`src/rtl/seg7_pkg.sv`:
```
// Shared types, glyphs and decode for the multiplexed 7-segment driver.
// Glyphs are active-low {a,b,c,d,e,f,g}.
package seg7_pkg;

  typedef logic [3:0] digit_t;

  localparam digit_t DIG_DASH  = 4'd10;
  localparam digit_t DIG_BLANK = 4'd11;

  localparam logic [6:0] GLYPH_0     = 7'b0000001;
  localparam logic [6:0] GLYPH_1     = 7'b1001111;
  localparam logic [6:0] GLYPH_2     = 7'b0010010;
  localparam logic [6:0] GLYPH_3     = 7'b0000110;
  localparam logic [6:0] GLYPH_4     = 7'b1001100;
  localparam logic [6:0] GLYPH_5     = 7'b0100100;
  localparam logic [6:0] GLYPH_6     = 7'b0100000;
  localparam logic [6:0] GLYPH_7     = 7'b0001111;
  localparam logic [6:0] GLYPH_8     = 7'b0000000;
  localparam logic [6:0] GLYPH_9     = 7'b0000100;
  localparam logic [6:0] GLYPH_DASH  = 7'b1111110;
  localparam logic [6:0] GLYPH_BLANK = 7'b1111111;

  typedef enum logic [1:0] {
    IDLE,
    CAPTURE,
    SHIFT,
    COMMIT
  } conv_state_t;

  function automatic logic [6:0] digit_glyph(
    input digit_t d
  );
    case (d)
      4'd0:    return GLYPH_0;
      4'd1:    return GLYPH_1;
      4'd2:    return GLYPH_2;
      4'd3:    return GLYPH_3;
      4'd4:    return GLYPH_4;
      4'd5:    return GLYPH_5;
      4'd6:    return GLYPH_6;
      4'd7:    return GLYPH_7;
      4'd8:    return GLYPH_8;
      4'd9:    return GLYPH_9;
      DIG_DASH: return GLYPH_DASH;
      default: return GLYPH_BLANK;
    endcase
  endfunction

endpackage

```
`src/rtl/seg7_if.sv`:
```
// Field values, update request and display outputs of the driver.
// master = controller side, slave = display driver side.
interface seg7_if #(
  parameter int NUM_FIELDS       = 2,
  parameter int DIGITS_PER_FIELD = 2,
  parameter int VAL_W            = 7
);

  localparam int ND = NUM_FIELDS * DIGITS_PER_FIELD;

  logic [NUM_FIELDS*VAL_W-1:0] values;
  logic                        upd;
  logic                        busy;
  logic [NUM_FIELDS-1:0]       blink_mask;
  logic [ND-1:0]               anode;
  logic [6:0]                  seg;

  modport master (
    output values, upd, blink_mask,
    input  busy, anode, seg
  );

  modport slave (
    input  values, upd, blink_mask,
    output busy, anode, seg
  );

endinterface

```
`src/rtl/seg7_mux_display_bin2bcd.sv`:
```
// Sequential double-dabble converter, one field at a time, atomic commit.
// SEG7_LEADING_ZERO_BLANK_EN blanks leading zeros at commit.
module bin2bcd_seq
  import seg7_pkg::*;
#(
  parameter int NUM_FIELDS       = 2,
  parameter int DIGITS_PER_FIELD = 2,
  parameter int VAL_W            = 7
) (
  input  logic                                   clk,
  input  logic                                   rst,
  input  logic [NUM_FIELDS*VAL_W-1:0]            values,
  input  logic                                   upd,
  output logic                                   busy,
  output logic [NUM_FIELDS*DIGITS_PER_FIELD*4-1:0] disp
);

  localparam int BW = DIGITS_PER_FIELD * 4;
  localparam int SW = NUM_FIELDS * VAL_W;
  localparam int DW = NUM_FIELDS * BW;
  localparam int FW = NUM_FIELDS > 1 ? $clog2(NUM_FIELDS) : 1;
  localparam int CW = VAL_W > 1 ? $clog2(VAL_W) : 1;
  localparam logic [31:0] MAXV =
    32'(10 ** DIGITS_PER_FIELD - 1);

  conv_state_t state, state_nx;

  logic                  pending;
  logic [SW-1:0]         shadow;
  logic [NUM_FIELDS-1:0] ovf;
  logic [BW-1:0]         acc, acc_add, acc_nx;
  logic [DW-1:0]         bcd_st, bcd_st_nx;
  logic [DW-1:0]         commit_codes;
  logic [FW-1:0]         fcnt;
  logic [CW-1:0]         bcnt;
  logic                  last_bit, last_field;

  function automatic logic [BW-1:0] add3(
    input logic [BW-1:0] b
  );
    logic [BW-1:0] r;
    r = b;
    for (int i = 0; i < DIGITS_PER_FIELD; i++)
      if (b[i*4 +: 4] >= 4'd5)
        r[i*4 +: 4] = b[i*4 +: 4] + 4'd3;
    return r;
  endfunction

  assign busy       = (state != IDLE);
  assign last_bit   = (bcnt == CW'(VAL_W - 1));
  assign last_field = (fcnt == FW'(NUM_FIELDS - 1));

  always_comb begin
    acc_add   = add3(acc);
    acc_nx    = {acc_add[BW-2:0], shadow[VAL_W-1]};
    bcd_st_nx = bcd_st >> BW;
    bcd_st_nx[DW-1 -: BW] = acc_nx;
  end

  always_ff @(posedge clk) begin
    if (rst) state <= IDLE;
    else     state <= state_nx;
  end

  always_comb begin
    state_nx = state;
    unique case (state)
      IDLE:    if (upd) state_nx = CAPTURE;
      CAPTURE: state_nx = SHIFT;
      SHIFT:   if (last_bit && last_field)
                 state_nx = COMMIT;
      COMMIT:  state_nx = (pending || upd) ?
                          CAPTURE : IDLE;
      default: state_nx = IDLE;
    endcase
  end

  always_ff @(posedge clk) begin
    if (rst) begin
      pending <= 1'b0;
      shadow  <= '0;
      ovf     <= '0;
      acc     <= '0;
      bcd_st  <= '0;
      fcnt    <= '0;
      bcnt    <= '0;
      disp    <= '0;
    end else begin
      if (state == COMMIT)  pending <= 1'b0;
      else if (upd && busy) pending <= 1'b1;
      unique case (state)
        CAPTURE: begin
          shadow <= values;
          for (int f = 0; f < NUM_FIELDS; f++)
            ovf[f] <= 32'(values[f*VAL_W +: VAL_W]) > MAXV;
          acc  <= '0;
          fcnt <= '0;
          bcnt <= '0;
        end
        SHIFT: begin
          // Low field of shadow is the one being converted.
          if (last_bit) begin
            acc    <= '0;
            bcd_st <= bcd_st_nx;
            shadow <= shadow >> VAL_W;
            bcnt   <= '0;
            fcnt   <= fcnt + 1'b1;
          end else begin
            acc    <= acc_nx;
            shadow[VAL_W-1:0] <=
              {shadow[VAL_W-2:0], 1'b0};
            bcnt   <= bcnt + 1'b1;
          end
        end
        COMMIT:  disp <= commit_codes;
        default: ;
      endcase
    end
  end

  always_comb begin : build_codes
    digit_t code;
    digit_t nib;
`ifdef SEG7_LEADING_ZERO_BLANK_EN
    logic lead;
`endif
    commit_codes = '0;
    for (int f = 0; f < NUM_FIELDS; f++) begin
`ifdef SEG7_LEADING_ZERO_BLANK_EN
      lead = 1'b1;
`endif
      for (int d = DIGITS_PER_FIELD - 1; d >= 0; d--) begin
        nib  = bcd_st[f*BW + d*4 +: 4];
        code = nib;
`ifdef SEG7_LEADING_ZERO_BLANK_EN
        lead = lead && (nib == 4'd0);
        if (lead && d != 0) code = DIG_BLANK;
`endif
        if (ovf[f]) code = DIG_DASH;
        commit_codes[(f*DIGITS_PER_FIELD + d)*4 +: 4] = code;
      end
    end
  end

endmodule

```
`src/rtl/seg7_mux_display.sv`:
```
// Multiplexed 7-segment driver: scan, blink and output registers.
// Optional macro SEG7_LEADING_ZERO_BLANK_EN (handled in bin2bcd_seq).
module seg7_mux_display
  import seg7_pkg::*;
#(
  parameter int NUM_FIELDS       = 2,
  parameter int DIGITS_PER_FIELD = 2,
  parameter int VAL_W            = 7,
  parameter int REFRESH_CYCLES   = 100000,
  parameter int BLINK_CYCLES     = 25000000
) (
  input logic  clk,
  input logic  rst,
  seg7_if.slave bus
);

  localparam int ND  = NUM_FIELDS * DIGITS_PER_FIELD;
  localparam int IW  = ND > 1 ? $clog2(ND) : 1;
  localparam int RW  =
    REFRESH_CYCLES > 1 ? $clog2(REFRESH_CYCLES) : 1;
  localparam int BLW =
    BLINK_CYCLES > 1 ? $clog2(BLINK_CYCLES) : 1;

  logic [ND*4-1:0] disp;
  logic [RW-1:0]   refresh;
  logic [IW-1:0]   idx;
  logic [BLW-1:0]  blink_cnt;
  logic            blink_phase;
  digit_t          cur_code;
  logic            cur_blink;

  bin2bcd_seq #(
    .NUM_FIELDS       (NUM_FIELDS),
    .DIGITS_PER_FIELD (DIGITS_PER_FIELD),
    .VAL_W            (VAL_W)
  ) u_conv (
    .clk    (clk),
    .rst    (rst),
    .values (bus.values),
    .upd    (bus.upd),
    .busy   (bus.busy),
    .disp   (disp)
  );

  always_ff @(posedge clk) begin
    if (rst) begin
      refresh <= '0;
      idx     <= '0;
    end else if (refresh == RW'(REFRESH_CYCLES - 1)) begin
      refresh <= '0;
      idx     <= (idx == IW'(ND - 1)) ? '0 : idx + 1'b1;
    end else begin
      refresh <= refresh + 1'b1;
    end
  end

  always_ff @(posedge clk) begin
    if (rst) begin
      blink_cnt   <= '0;
      blink_phase <= 1'b0;
    end else if (blink_cnt == BLW'(BLINK_CYCLES - 1)) begin
      blink_cnt   <= '0;
      blink_phase <= ~blink_phase;
    end else begin
      blink_cnt   <= blink_cnt + 1'b1;
    end
  end

  always_comb begin
    cur_code  = '0;
    cur_blink = 1'b0;
    for (int i = 0; i < ND; i++) begin
      if (idx == IW'(i)) begin
        cur_code  = disp[i*4 +: 4];
        cur_blink = bus.blink_mask[i / DIGITS_PER_FIELD];
      end
    end
  end

  // Blinked digits keep their anode low so scan timing is unchanged.
  always_ff @(posedge clk) begin
    if (rst) begin
      bus.anode <= '1;
      bus.seg   <= GLYPH_BLANK;
    end else begin
      bus.anode <= ~(ND'(1) << idx);
      bus.seg   <= (blink_phase && cur_blink) ?
                   GLYPH_BLANK : digit_glyph(cur_code);
    end
  end

endmodule
```
`src/flat_wrapper.sv`:
```
// flat-port wrapper written by rule: the top's interface ports become plain ports
module seg7_mux_display_flat import seg7_pkg::*;
#(
  parameter int NUM_FIELDS       = 2,
  parameter int DIGITS_PER_FIELD = 2,
  parameter int VAL_W            = 7,
  parameter int REFRESH_CYCLES   = 100000,
  parameter int BLINK_CYCLES     = 25000000
)
  (clk, rst, bus_values, bus_upd, bus_blink_mask, bus_busy, bus_anode, bus_seg);
  seg7_if #(.NUM_FIELDS(NUM_FIELDS), .DIGITS_PER_FIELD(DIGITS_PER_FIELD), .VAL_W(VAL_W)) bus_i ();
  input logic clk;
  input logic rst;
  input wire logic [$bits(bus_i.values)-1:0] bus_values;
  input wire logic [$bits(bus_i.upd)-1:0] bus_upd;
  input wire logic [$bits(bus_i.blink_mask)-1:0] bus_blink_mask;
  output wire logic [$bits(bus_i.busy)-1:0] bus_busy;
  output wire logic [$bits(bus_i.anode)-1:0] bus_anode;
  output wire logic [$bits(bus_i.seg)-1:0] bus_seg;
  assign bus_i.values = bus_values;
  assign bus_i.upd = bus_upd;
  assign bus_i.blink_mask = bus_blink_mask;
  assign bus_busy = bus_i.busy;
  assign bus_anode = bus_i.anode;
  assign bus_seg = bus_i.seg;
  seg7_mux_display #(.NUM_FIELDS(NUM_FIELDS), .DIGITS_PER_FIELD(DIGITS_PER_FIELD), .VAL_W(VAL_W), .REFRESH_CYCLES(REFRESH_CYCLES), .BLINK_CYCLES(BLINK_CYCLES)) u_core (.clk(clk), .rst(rst), .bus(bus_i));
endmodule
```
`config.mk`:
```
export PLATFORM = ihp-sg13g2
export DESIGN_NAME = seg7_mux_display_flat
export DESIGN_NICKNAME = d
export VERILOG_FILES = /design/src/rtl/seg7_pkg.sv /design/src/rtl/seg7_if.sv /design/src/rtl/seg7_mux_display_bin2bcd.sv /design/src/rtl/seg7_mux_display.sv /design/src/flat_wrapper.sv
export SDC_FILE = /design/constraint.sdc
export NUM_CORES = 1
export LEC_CHECK = 0
export ABC_AREA = 1
export BUFFER_PORTS_ARGS = -buffer_cell sg13g2_buf_2
export CORE_ASPECT_RATIO = 1.4
export CORE_MARGIN = 24
export CORE_UTILIZATION = 54
export CTS_CLUSTER_SIZE = 6
export DETAILED_ROUTE_END_ITERATION = 10
export GPL_TIMING_DRIVEN = 0
export MAX_ROUTING_LAYER = Metal4
export PLACE_DENSITY = 0.78
export SLEW_MARGIN = 0
export SYNTH_ARGS = -nofsm -noshare
export SYNTH_HDL_FRONTEND = slang
export SYNTH_SLANG_ARGS = --single-unit
```
`constraint.sdc`:
```
create_clock -name clk -period 1.59 [get_ports clk]
set_input_delay 0.159 -clock clk [delete_from_list [all_inputs] [get_ports clk]]
set_output_delay 0.159 -clock clk [all_outputs]
set_load 0.05 [all_outputs]
```
==> key figures, run 1 <==
Synthesis
  • Mean post-synth cell area: 16.12 um2
  • Netlist cell types: 25
  • Post-synth top area share: 59.27%
  • Sequential element share of the synthesized area: 59.27%
  • Yosys top cell by area: dfrbpq_1
  • FF+latch count, synth: 119
  • Main area contributors after synthesis: dfrbpq_1, nor2_1, nand2_1
  • Synthesized instance count: 610
  • Yosys warns: 1
  • Cell area after synthesis: 9836 um2

STA
  • Unrepaired setup endpoints after global routing: true
  • Clock skew: 3.742 ps
  • Max-fanout violation count: 1
  • Final setup viols: 17
  • Tmin final: 1852 ps
  • Max frequency: 540.1 MHz
  • Period utilisation layout: 116.4%
  • Slew margin rel.: 84.33%
  • TNS Setup: -1965 ps
  • Final hold vios: 0
  • Slew @ Worst Pin: 392.8 ps
  • Final Worst Setup Slack: -261.5 ps
  • Max Slew Vio Count: 0

Setup path
  • Most common cell on crit path: buf_1
  • Setup crit end kind: register
  • Slowest CP cell: dfrbpq_2
  • Flop2flop setup slack: -260 ps
  • Worst R2R End: u_core.blink_cnt[1]
  • Cells on worst reg2reg path: 23
  • Max incr delay on CP: 190 ps
  • Critical Path Fanout Max: 2
  • Crit path cell chain: buf_1, buf_1, buf_1, buf_1, buf_1, buf_1, buf_1, buf_1, buf_1, buf_1, buf_1, buf_1, buf_1, buf_1, buf_1, buf_1, buf_1, buf_1, buf_1, buf_1, buf_1, nor2_1, nor3_1
  • CP Launch Type: register
  • WP data required: 1820 ps
  • Critical Setup Path Class: register to register
  • CP arrival: 2080 ps
  • Reg2reg start: u_core.blink_cnt[1]

Routing
  • Vias/cell: 5.532
  • Drt pass-1 iters: 5
  • Initial DRC count: 405
  • Metal2 WL: 10840 um
  • Metal3 wire length: 7100 um
  • Number of vias in the routed layout: 5029
  • DRC Markers: 0
  • Routed WL per cell: 20.95 um
  • Metal4 wire length: 1107 um
  • Final ANT Viol Nets: 0
  • Routed WL: 19050 um
  • Highest routed layer: Metal4

Pwr
  • Power Density: 687.5 nW/um2
  • Maximum VDD drop: 0.01318 V
  • Lkg Pwr: 362.7 nW

Placement
  • Place WS: -479.5 ps
  • DP Cell Count: 779
  • Input/output buffers: 29
  • Post-DP HPWL: 12360 um
  • Final GP Congestion: 0.5951

Layout
  • Layout net count: 921
  • Filler cells: 689
  • Most frequent cells in the layout: tiehi, dfrbpq_1, buf_1, inv_1, nor2_1
  • Commonest non-fill, non-tap cell in the layout: tiehi
  • N_diodes: 0
  • Reg area: 5837 um2
  • Layout cell share with drive strength beyond 1: 15.40%
  • Area delta synth->final: 37.08%
  • Multi-input logic area: 3527 um2
  • Layout Cells excl Fill: 909

Min path
  • Hold Path Class: primary input to register
  • Hold path startpoint: bus_upd
  • WHS Endpoint: u_core.u_conv.pending
  • Hold depth: 3

CTS
  • Worst-Skew Late Latency: 360 ps
  • TritonCTS buffer count: 49
  • Root buffer selected by CTS: buf_8
  • CTS tree: done
  • H-Tree Depth: 5
  • Clock transition at path regs: 20 ps
  • CTS max path bufs: 3
  • Clk sinks: 119

GRT
  • Vias in the first global route: 4949
  • First-pass GRT wire length: 30460 um
  • Grt ovf: 0
  • Gr usage total: 10.89%
  • Antenna violations before repair: 0
  • Largest net degree at the start of global routing: 17

Floorplan
  • Die height: 207.7 um
  • Die area: 33660 um2
  • CORE AREA: 17630 um2
  • Site row count: 41
  • TAP cells: 0
  • Starting Density: 55.79%
  • Die Span X: 162.1 um
  • I/O pins: 31

Run
  • Max Cap Viol: 0

Status
  • Status: complete, but fails checks
  • Failing checks: fanout limit, setup timing
-- area by class of cell --
class,instances,share of cell area (%)
clock buffer,49,11.16
buffer,19,1.036
timing repair buffer,123,7.926
sequential,119,43.29
clock inverter,9,0.3633
inverter,89,3.660
tie,119,6.406
multi-input combinational,382,26.16
-- worst max-delay path by stage --
stage,start,end,slack [ps],depth (start not counted)
4_1_cts,u_core.blink_cnt[0],u_core.blink_cnt[20],-130,13
5_1_grt,u_core.blink_cnt[1],u_core.blink_cnt[1],-390,23
3_5_place_dp,u_core.blink_cnt[2],u_core.blink_cnt[21],-480,12
3_3_place_gp,u_core.blink_cnt[1],u_core.blink_cnt[21],-380,11
6_report,u_core.blink_cnt[1],u_core.blink_cnt[1],-260,23
2_1_floorplan,u_core.blink_cnt[1],u_core.blink_cnt[21],-100,11
-- critical path: cells and delay by family (launching register included) --
| kind | cells | cell delay [ps] |
|---|---|---|
| DFF | 1 | 190 |
| buffers and inverters | 21 | 1420 |
| and+or+nand+nor | 2 | 120 |
-- synthesized netlist by cell type (all sizes together) --
cell / n
dfrbpq: 119
and3: 2
nor3: 45
a22oi: 23
a21oi: 51
nand2: 74
and2: 2
nor2b: 15
nand3b: 3
inv: 89
xor2: 1
a221oi: 9
tiehi: 1
nand3: 14
buf: 19
o21ai: 36
nand4: 5
or3: 1
nand2b: 12
xnor2: 3
nor2: 83
nor4: 3
-- kinds of logic (layout without fill, tap and decap cells) --
kind of cell | after synthesis | count (layout) | synth area share [%]
AO/OA/AOI/OAI | 119 | 119 | 11.89
flip-flops | 119 | 119 | 59.27
buffers and inverters | 108 | 289 | 6.328
other | 1 | 119 | 0.07379
AND/OR/NAND/NOR | 259 | 259 | 21.84
XOR/XNOR | 4 | 4 | 0.5903
-- metal layers --
| metal | global-route usage, % | up-vias |
|---|---|---|
| Metal5 | - | - |
| Metal4 | 0.2308 | 0 |
| Metal2 | 22.27 | 2242 |
| Metal3 | 10.33 | 203 |
| Metal1 | - | 2584 |
-- stage by stage --
stage	util, %	cell area (um2)	total power, mW	hold slack, ps
6_report	76.47	13480	9.270	19.80
3_5_place_dp	63.16	11140	5.082	258.8
2_1_floorplan	-	10710	4.864	247.0
5_1_grt	76.47	13480	9.543	0.04657
4_1_cts	75.07	13240	9.250	0.7111
3_3_place_gp	62.25	10980	5.024	253.5
-- timing repair --
action	CTS	global route
hold buffers	9	0
hold endpoints to repair	9	0
setup endpoints to repair	27	39
resized for setup	30	22
setup buffers	44	33
pin swaps	15	19
-- where the power goes --
group | switching, mW | internal [mW]
clock | 1.14 | 2.99
combinational | 0.487 | 0.232
sequential | 0.0852 | 4.33
total | 1.71 | 7.56
-- sequential cells by signal, summed over array words and instances (netlist names), 3 cells and up --
signal / count
u_core.blink_cnt: 25
u_core.refresh: 17
u_core.u_conv.bcd_st: 16
u_core.u_conv.disp: 16
u_core.u_conv.shadow: 14
u_core.u_conv.acc: 8
u_core.bus.seg: 7
u_core.bus.anode: 4
u_core.u_conv.bcnt: 3
Note: power is estimated with default switching activity, not from simulation.
==> inputs of run 2 (changes only) <==
Settings changed: CORE_MARGIN 24 to 20, CORE_UTILIZATION 54 to 60, PLACE_DENSITY 0.78 to 0.9.
Clock period 1.59 ns to 2.18 ns, I/O delays scaled along.
==> run 2 against run 1 <==
- the flow finishes with violations (fanout limit)
- critical endpoint is now u_core.blink_cnt[21]
- fmax down 11%
- highest routed layer unchanged
- largest power group unchanged
- utilization increased by 3.5 points
- worst hold slack better by 36 ps
- critical path depth down 11
- wire length is 12% higher
==> key figures, run 2 (synthesized netlist as in run 1, its figures left out) <==
Setup path
  • CP Launch Type: register
  • Setup crit end kind: register
  • Most common cell on crit path: nor3_2
  • WP data required: 2430 ps
  • Slowest CP cell: nand4_1
  • Max incr delay on CP: 250 ps
  • Critical Path Fanout Max: 8
  • Critical Setup Path Class: register to register
  • Crit path cell chain: nand2_2, nor3_2, nand4_1, nor3_2, nand4_1, nor3_2, nand3_1, nor3_2, buf_2, nand2_1, nand2_1, nor2b_2
  • CP arrival: 2340 ps

STA
  • Slew @ Worst Pin: 410.7 ps
  • Period utilisation layout: 95.95%
  • Slew margin rel.: 83.62%
  • Hold_ws: 56.13 ps
  • Final hold vios: 0
  • TNS Setup: 0 ps
  • Max-fanout violation count: 1
  • Final setup viols: 0
  • Tmin final: 2092 ps
  • Clock skew: 14.43 ps
  • Max Slew Vio Count: 0
  • Max frequency: 478.1 MHz

GRT
  • First-pass GRT wire length: 32040 um
  • Largest net degree at the start of global routing: 17
  • Grt ovf: 0
  • Antenna violations before repair: 0
  • Gr usage total: 13.92%
  • Vias in the first global route: 4858

Pwr
  • Lkg Pwr: 302.3 nW
  • Flop pwr share: 47.4%
  • Fraction of power spent switching nets: 19.22%
  • Comb pwr share: 7.5%
  • Maximum VDD drop: 0.005214 V
  • Power Density: 534.0 nW/um2
  • Clk network pwr share: 45.1%
  • Internal: 5.489 mW
  • Sw power: 1.306 mW
  • Total power: 6.796 mW

Floorplan
  • TAP cells: 0
  • I/O pins: 31
  • Die height: 191.5 um
  • Site row count: 39
  • CORE AREA: 15920 um2
  • Starting Density: 61.78%
  • Die Span X: 148.2 um
  • Die area: 28380 um2

Run
  • Max Cap Viol: 0

Placement
  • Final GP Congestion: 0.6414
  • Post-DP HPWL: 12850 um
  • Dpl cell area: 11120 um2
  • Input/output buffers: 29

Routing
  • Final ANT Viol Nets: 0
  • Number of vias in the routed layout: 5229
  • Vias/cell: 6.225
  • DRC Markers: 0
  • Routed WL: 21340 um
  • Drt pass-1 iters: 5
  • Routed WL per cell: 25.41 um
  • Initial DRC count: 418

Layout
  • Regs by FF count: u_core.blink_cnt (25), u_core.refresh (17)
  • Max reg flops: 25
  • Core Util, Final: 79.93%
  • Area delta synth->final: 29.39%
  • N_diodes: 0
  • Most frequent cells in the layout: dfrbpq_1, tiehi, inv_1, nor2_1, nand2_1
  • Biggest register: u_core.blink_cnt
  • Layout net count: 852
  • Final Cell Area: 12730 um2
  • Layout cell share with drive strength beyond 1: 11.55%

CTS
  • Clock transition at path regs: 20 ps
  • Clk sinks: 119
  • Worst-Skew Late Latency: 370 ps
  • Root buffer selected by CTS: buf_8
  • H-Tree Depth: 5
  • CTS max path bufs: 3
  • TritonCTS buffer count: 49
  • CTS tree: done

Min path
  • Hold Path Class: primary input to register

Status
  • Status: complete, but fails checks
  • Failing checks: fanout limit
## run 2: repair_timing
item | CTS | global route
endpoints found under the setup margin | 4 | 16
hold buffers | 0 | 0
gates cloned | 0 | 0
setup buffers | 1 | 2
pin swaps | 1 | 4
resized for setup | 1 | 9
## run 2: worst paths after layout
kind                            start                       to  slack [ps]  cells past startpoint
setup / recovery  u_core.blink_cnt[0]     u_core.blink_cnt[21]          90                     12
setup reg to reg  u_core.blink_cnt[0]     u_core.blink_cnt[21]          90                     12
hold reg to reg     u_core.refresh[0]        u_core.refresh[0]         270                      1
hold / removal          bus_values[7]  u_core.u_conv.shadow[7]          60                      3
## run 2: cell type report
cell class | instances | area, um2
Sequential cell | 119 | 5830
Multi-Input combinational cell | 382 | 3409
Fill cell | 557 | 3195
Clock buffer | 49 | 1504
Tie cell | 119 | 863.7
Inverter | 89 | 484.4
Timing Repair Buffer | 54 | 448.2
Buffer | 19 | 137.9
Clock inverter | 9 | 48.99
## run 2: layer usage
layer / vias to the layer above / track usage, % / wire length, um / share of wire, %
Metal1: 2444 / - / - / -
Metal2: 2421 / 28.99 / 11710 / 55
Metal3: 364 / 12.31 / 7489 / 35
Metal4: 0 / 0.9485 / 2148 / 10
Metal5: - / - / 0 / 0
## run 2: critical path, delay by kind of cell (launching register included)
kind,cells,cell delay (ps)
AND/OR/NAND/NOR,11,1600
flip-flops,1,200
buffers and inverters,1,160
## run 2: power groups by stage
stage          sequential [mW]  combinational (mW)  clock (mW)
2_1_floorplan             3.24               0.304           0
3_3_place_gp              3.23               0.421           0
3_5_place_dp              3.24               0.467           0
4_1_cts                   3.22               0.490        3.06
5_1_grt                   3.23               0.554        3.19
6_report                  3.22               0.510        3.07
## run 2: per-stage QoR
stage,std cells,setup slack [ps]
global route,840,-55.93
global placement,757,227.2
detailed placement,779,84.32
finish,840,88.38
floorplan,728,484.2
CTS,838,6.498
==> inputs of run 3 (changes only) <==
Settings changed: CORE_ASPECT_RATIO 1.4 to 0.5, SETUP_SLACK_MARGIN from default to 0.4.
==> run 3 against run 2 <==
- the flow still finishes with violations (fanout limit)
- clock power is 2% higher
- register-to-register slack improved by 90 ps
- via count increased by 10%
- total power grew 1.5%
- setup slack gained 95 ps
- final cell count is 5.7% higher
- sequential cell count did not move
- die area grew 1.7%
- sequential power hardly changed
- global-route usage grew 1.2 points
==> key figures, run 3 (synthesized netlist as in run 1, its figures left out) <==
Setup path
  • Slowest CP cell: nand4_1
  • Crit path cell chain: nand2_2, nor3_2, nand4_1, nor3_2, nand4_1, buf_1, buf_1, buf_1, buf_1, buf_1, buf_1, buf_2, buf_8, buf_16, nor2_2, nor2_2, nor3_2
  • Worst R2R End: u_core.blink_cnt[14]
  • Reg2reg start: u_core.blink_cnt[1]
  • Max incr delay on CP: 230 ps
  • Setup crit end kind: register
  • Critical Setup Path Class: register to register
  • CP arrival: 2230 ps
  • CP Launch Type: register
  • Critical Path Fanout Max: 4
  • Cells on worst reg2reg path: 17
  • Most common cell on crit path: buf_1
  • WP data required: 2410 ps
  • Crit path to: u_core.blink_cnt[14]
  • Critical path launch point: u_core.blink_cnt[1]
  • Flop2flop setup slack: 180 ps

CTS
  • Hold buffer count at CTS: 0
  • Root buffer selected by CTS: buf_8
  • Worst-Skew Late Latency: 370 ps
  • H-Tree Depth: 5
  • TritonCTS buffer count: 49
  • CTS max path bufs: 3
  • Clk sinks: 119
  • CTS tree: done
  • Clock transition at path regs: 30 ps

Floorplan
  • CORE AREA: 15690 um2
  • Die area: 28860 um2
  • TAP cells: 0
  • Site row count: 23
  • Die Span X: 221.1 um
  • I/O pins: 31
  • Starting Density: 62.69%
  • Die height: 130.5 um

GRT
  • Largest net degree at the start of global routing: 17
  • Grt ovf: 0
  • Vias in the first global route: 5263
  • First-pass GRT wire length: 36300 um
  • Gr usage total: 15.11%
  • Antenna violations before repair: 0

STA
  • Final setup viols: 0
  • Period utilisation layout: 91.59%
  • Slew margin rel.: 85.25%
  • Final hold vios: 0
  • Max Slew Vio Count: 0
  • Max frequency: 500.8 MHz
  • Clock skew: 7.625 ps
  • Max-fanout violation count: 1
  • Tmin final: 1997 ps
  • Slew @ Worst Pin: 369.8 ps
  • Unrepaired setup endpoints after global routing: true
  • TNS Setup: 0 ps

Placement
  • DP Cell Count: 779
  • Final GP Congestion: 0.6146
  • Input/output buffers: 29
  • Post-DP HPWL: 12460 um

Pwr
  • Power Density: 516.3 nW/um2
  • Flop pwr share: 46.8%
  • Fraction of power spent switching nets: 20.34%
  • Internal: 5.496 mW
  • Comb pwr share: 8.0%
  • Maximum VDD drop: 0.008518 V
  • Sw power: 1.403 mW
  • Lkg Pwr: 269.3 nW
  • Clk network pwr share: 45.2%

Layout
  • Max reg flops: 25
  • Area delta synth->final: 35.86%
  • N_diodes: 0
  • Biggest register: u_core.blink_cnt
  • Commonest non-fill, non-tap cell in the layout: tiehi
  • Layout Cells excl Fill: 888
  • Most frequent cells in the layout: tiehi, dfrbpq_1, inv_1, buf_1, nor2_1
  • Layout cell share with drive strength beyond 1: 16.33%
  • Layout net count: 900
  • Filler cells: 437
  • Regs by FF count: u_core.blink_cnt (25), u_core.refresh (17)

Routing
  • Routed WL per cell: 30.11 um
  • Drt pass-1 iters: 5
  • Metal2 WL: 12910 um
  • Routed WL: 26740 um
  • Metal4 wire length: 3956 um
  • Vias/cell: 6.506
  • Initial DRC count: 567
  • Number of vias in the routed layout: 5777
  • Final ANT Viol Nets: 0
  • Metal3 wire length: 9866 um
  • DRC Markers: 0

Status
  • Failing checks: fanout limit
  • Status: complete, but fails checks

Min path
  • Hold Path Class: primary input to register
  • Hold depth: 3

Run
  • Max Cap Viol: 0
run 3: metal layers:
| metal | track usage, % | up-vias | share of wire [%] |
|---|---|---|---|
| Metal5 | - | - | 0 |
| Metal4 | 1.628 | 0 | 15 |
| Metal3 | 14.84 | 547 | 37 |
| Metal2 | 28.94 | 2683 | 48 |
| Metal1 | - | 2547 | - |
run 3: final cells by class:
type                       count  area (um2)  share of cell area, %
clock buffer                  49        1504                  11.26
clock inverter                 9       48.99                 0.3666
timing repair buffer         102       910.8                  6.816
inverter                      89       502.6                  3.761
multi-input combinational    382        3556                  26.61
buffer                        19       139.7                  1.045
tie                          119       863.7                  6.463
sequential                   119        5837                  43.68
run 3: metrics by stage:
step	total power, mW	setup WS [ps]	utilization [%]	instance area, um2	hold slack (ps)
2_1_floorplan	3.547	484.2	-	10690	246.3
3_3_place_gp	3.661	207.9	69.82	10960	262.8
4_1_cts	6.807	297.4	82.72	12980	23.56
3_5_place_dp	3.711	35.81	70.84	11120	271.5
5_1_grt	7.058	66.01	85.16	13360	31.49
6_report	6.899	183.3	85.16	13360	51.46
run 3: worst max-delay path: cells and delay by family, from the launching register on:
kind	cells	cell delay, ps
and+or+nand+nor	8	990
DFF	1	190
buffers and inverters	9	690
run 3: timing repair:
item	in CTS	in global routing
pin swaps	14	18
cloned	0	0
setup buffers	28	23
setup endpoints to repair	21	32
resized for setup	29	38
run 3: how the worst min path moves through the flow:
| stage | startpoint | endpoint |
|---|---|---|
| after floorplan | u_core.refresh[0] | u_core.refresh[0] |
| after global placement | u_core.refresh[0] | u_core.refresh[0] |
| after detailed placement | u_core.refresh[0] | u_core.refresh[0] |
| after CTS | bus_values[13] | u_core.u_conv.shadow[13] |
| after global routing | bus_values[12] | u_core.u_conv.shadow[12] |
| final | bus_values[13] | u_core.u_conv.shadow[13] |
run 3: power groups by stage:
stage          sequential [mW]  combinational [mW]  clock [mW]
6_report                  3.23               0.550        3.12
5_1_grt                   3.24               0.598        3.22
4_1_cts                   3.23               0.512        3.07
3_5_place_dp              3.24               0.472           0
3_3_place_gp              3.23               0.427           0
2_1_floorplan             3.24               0.304           0
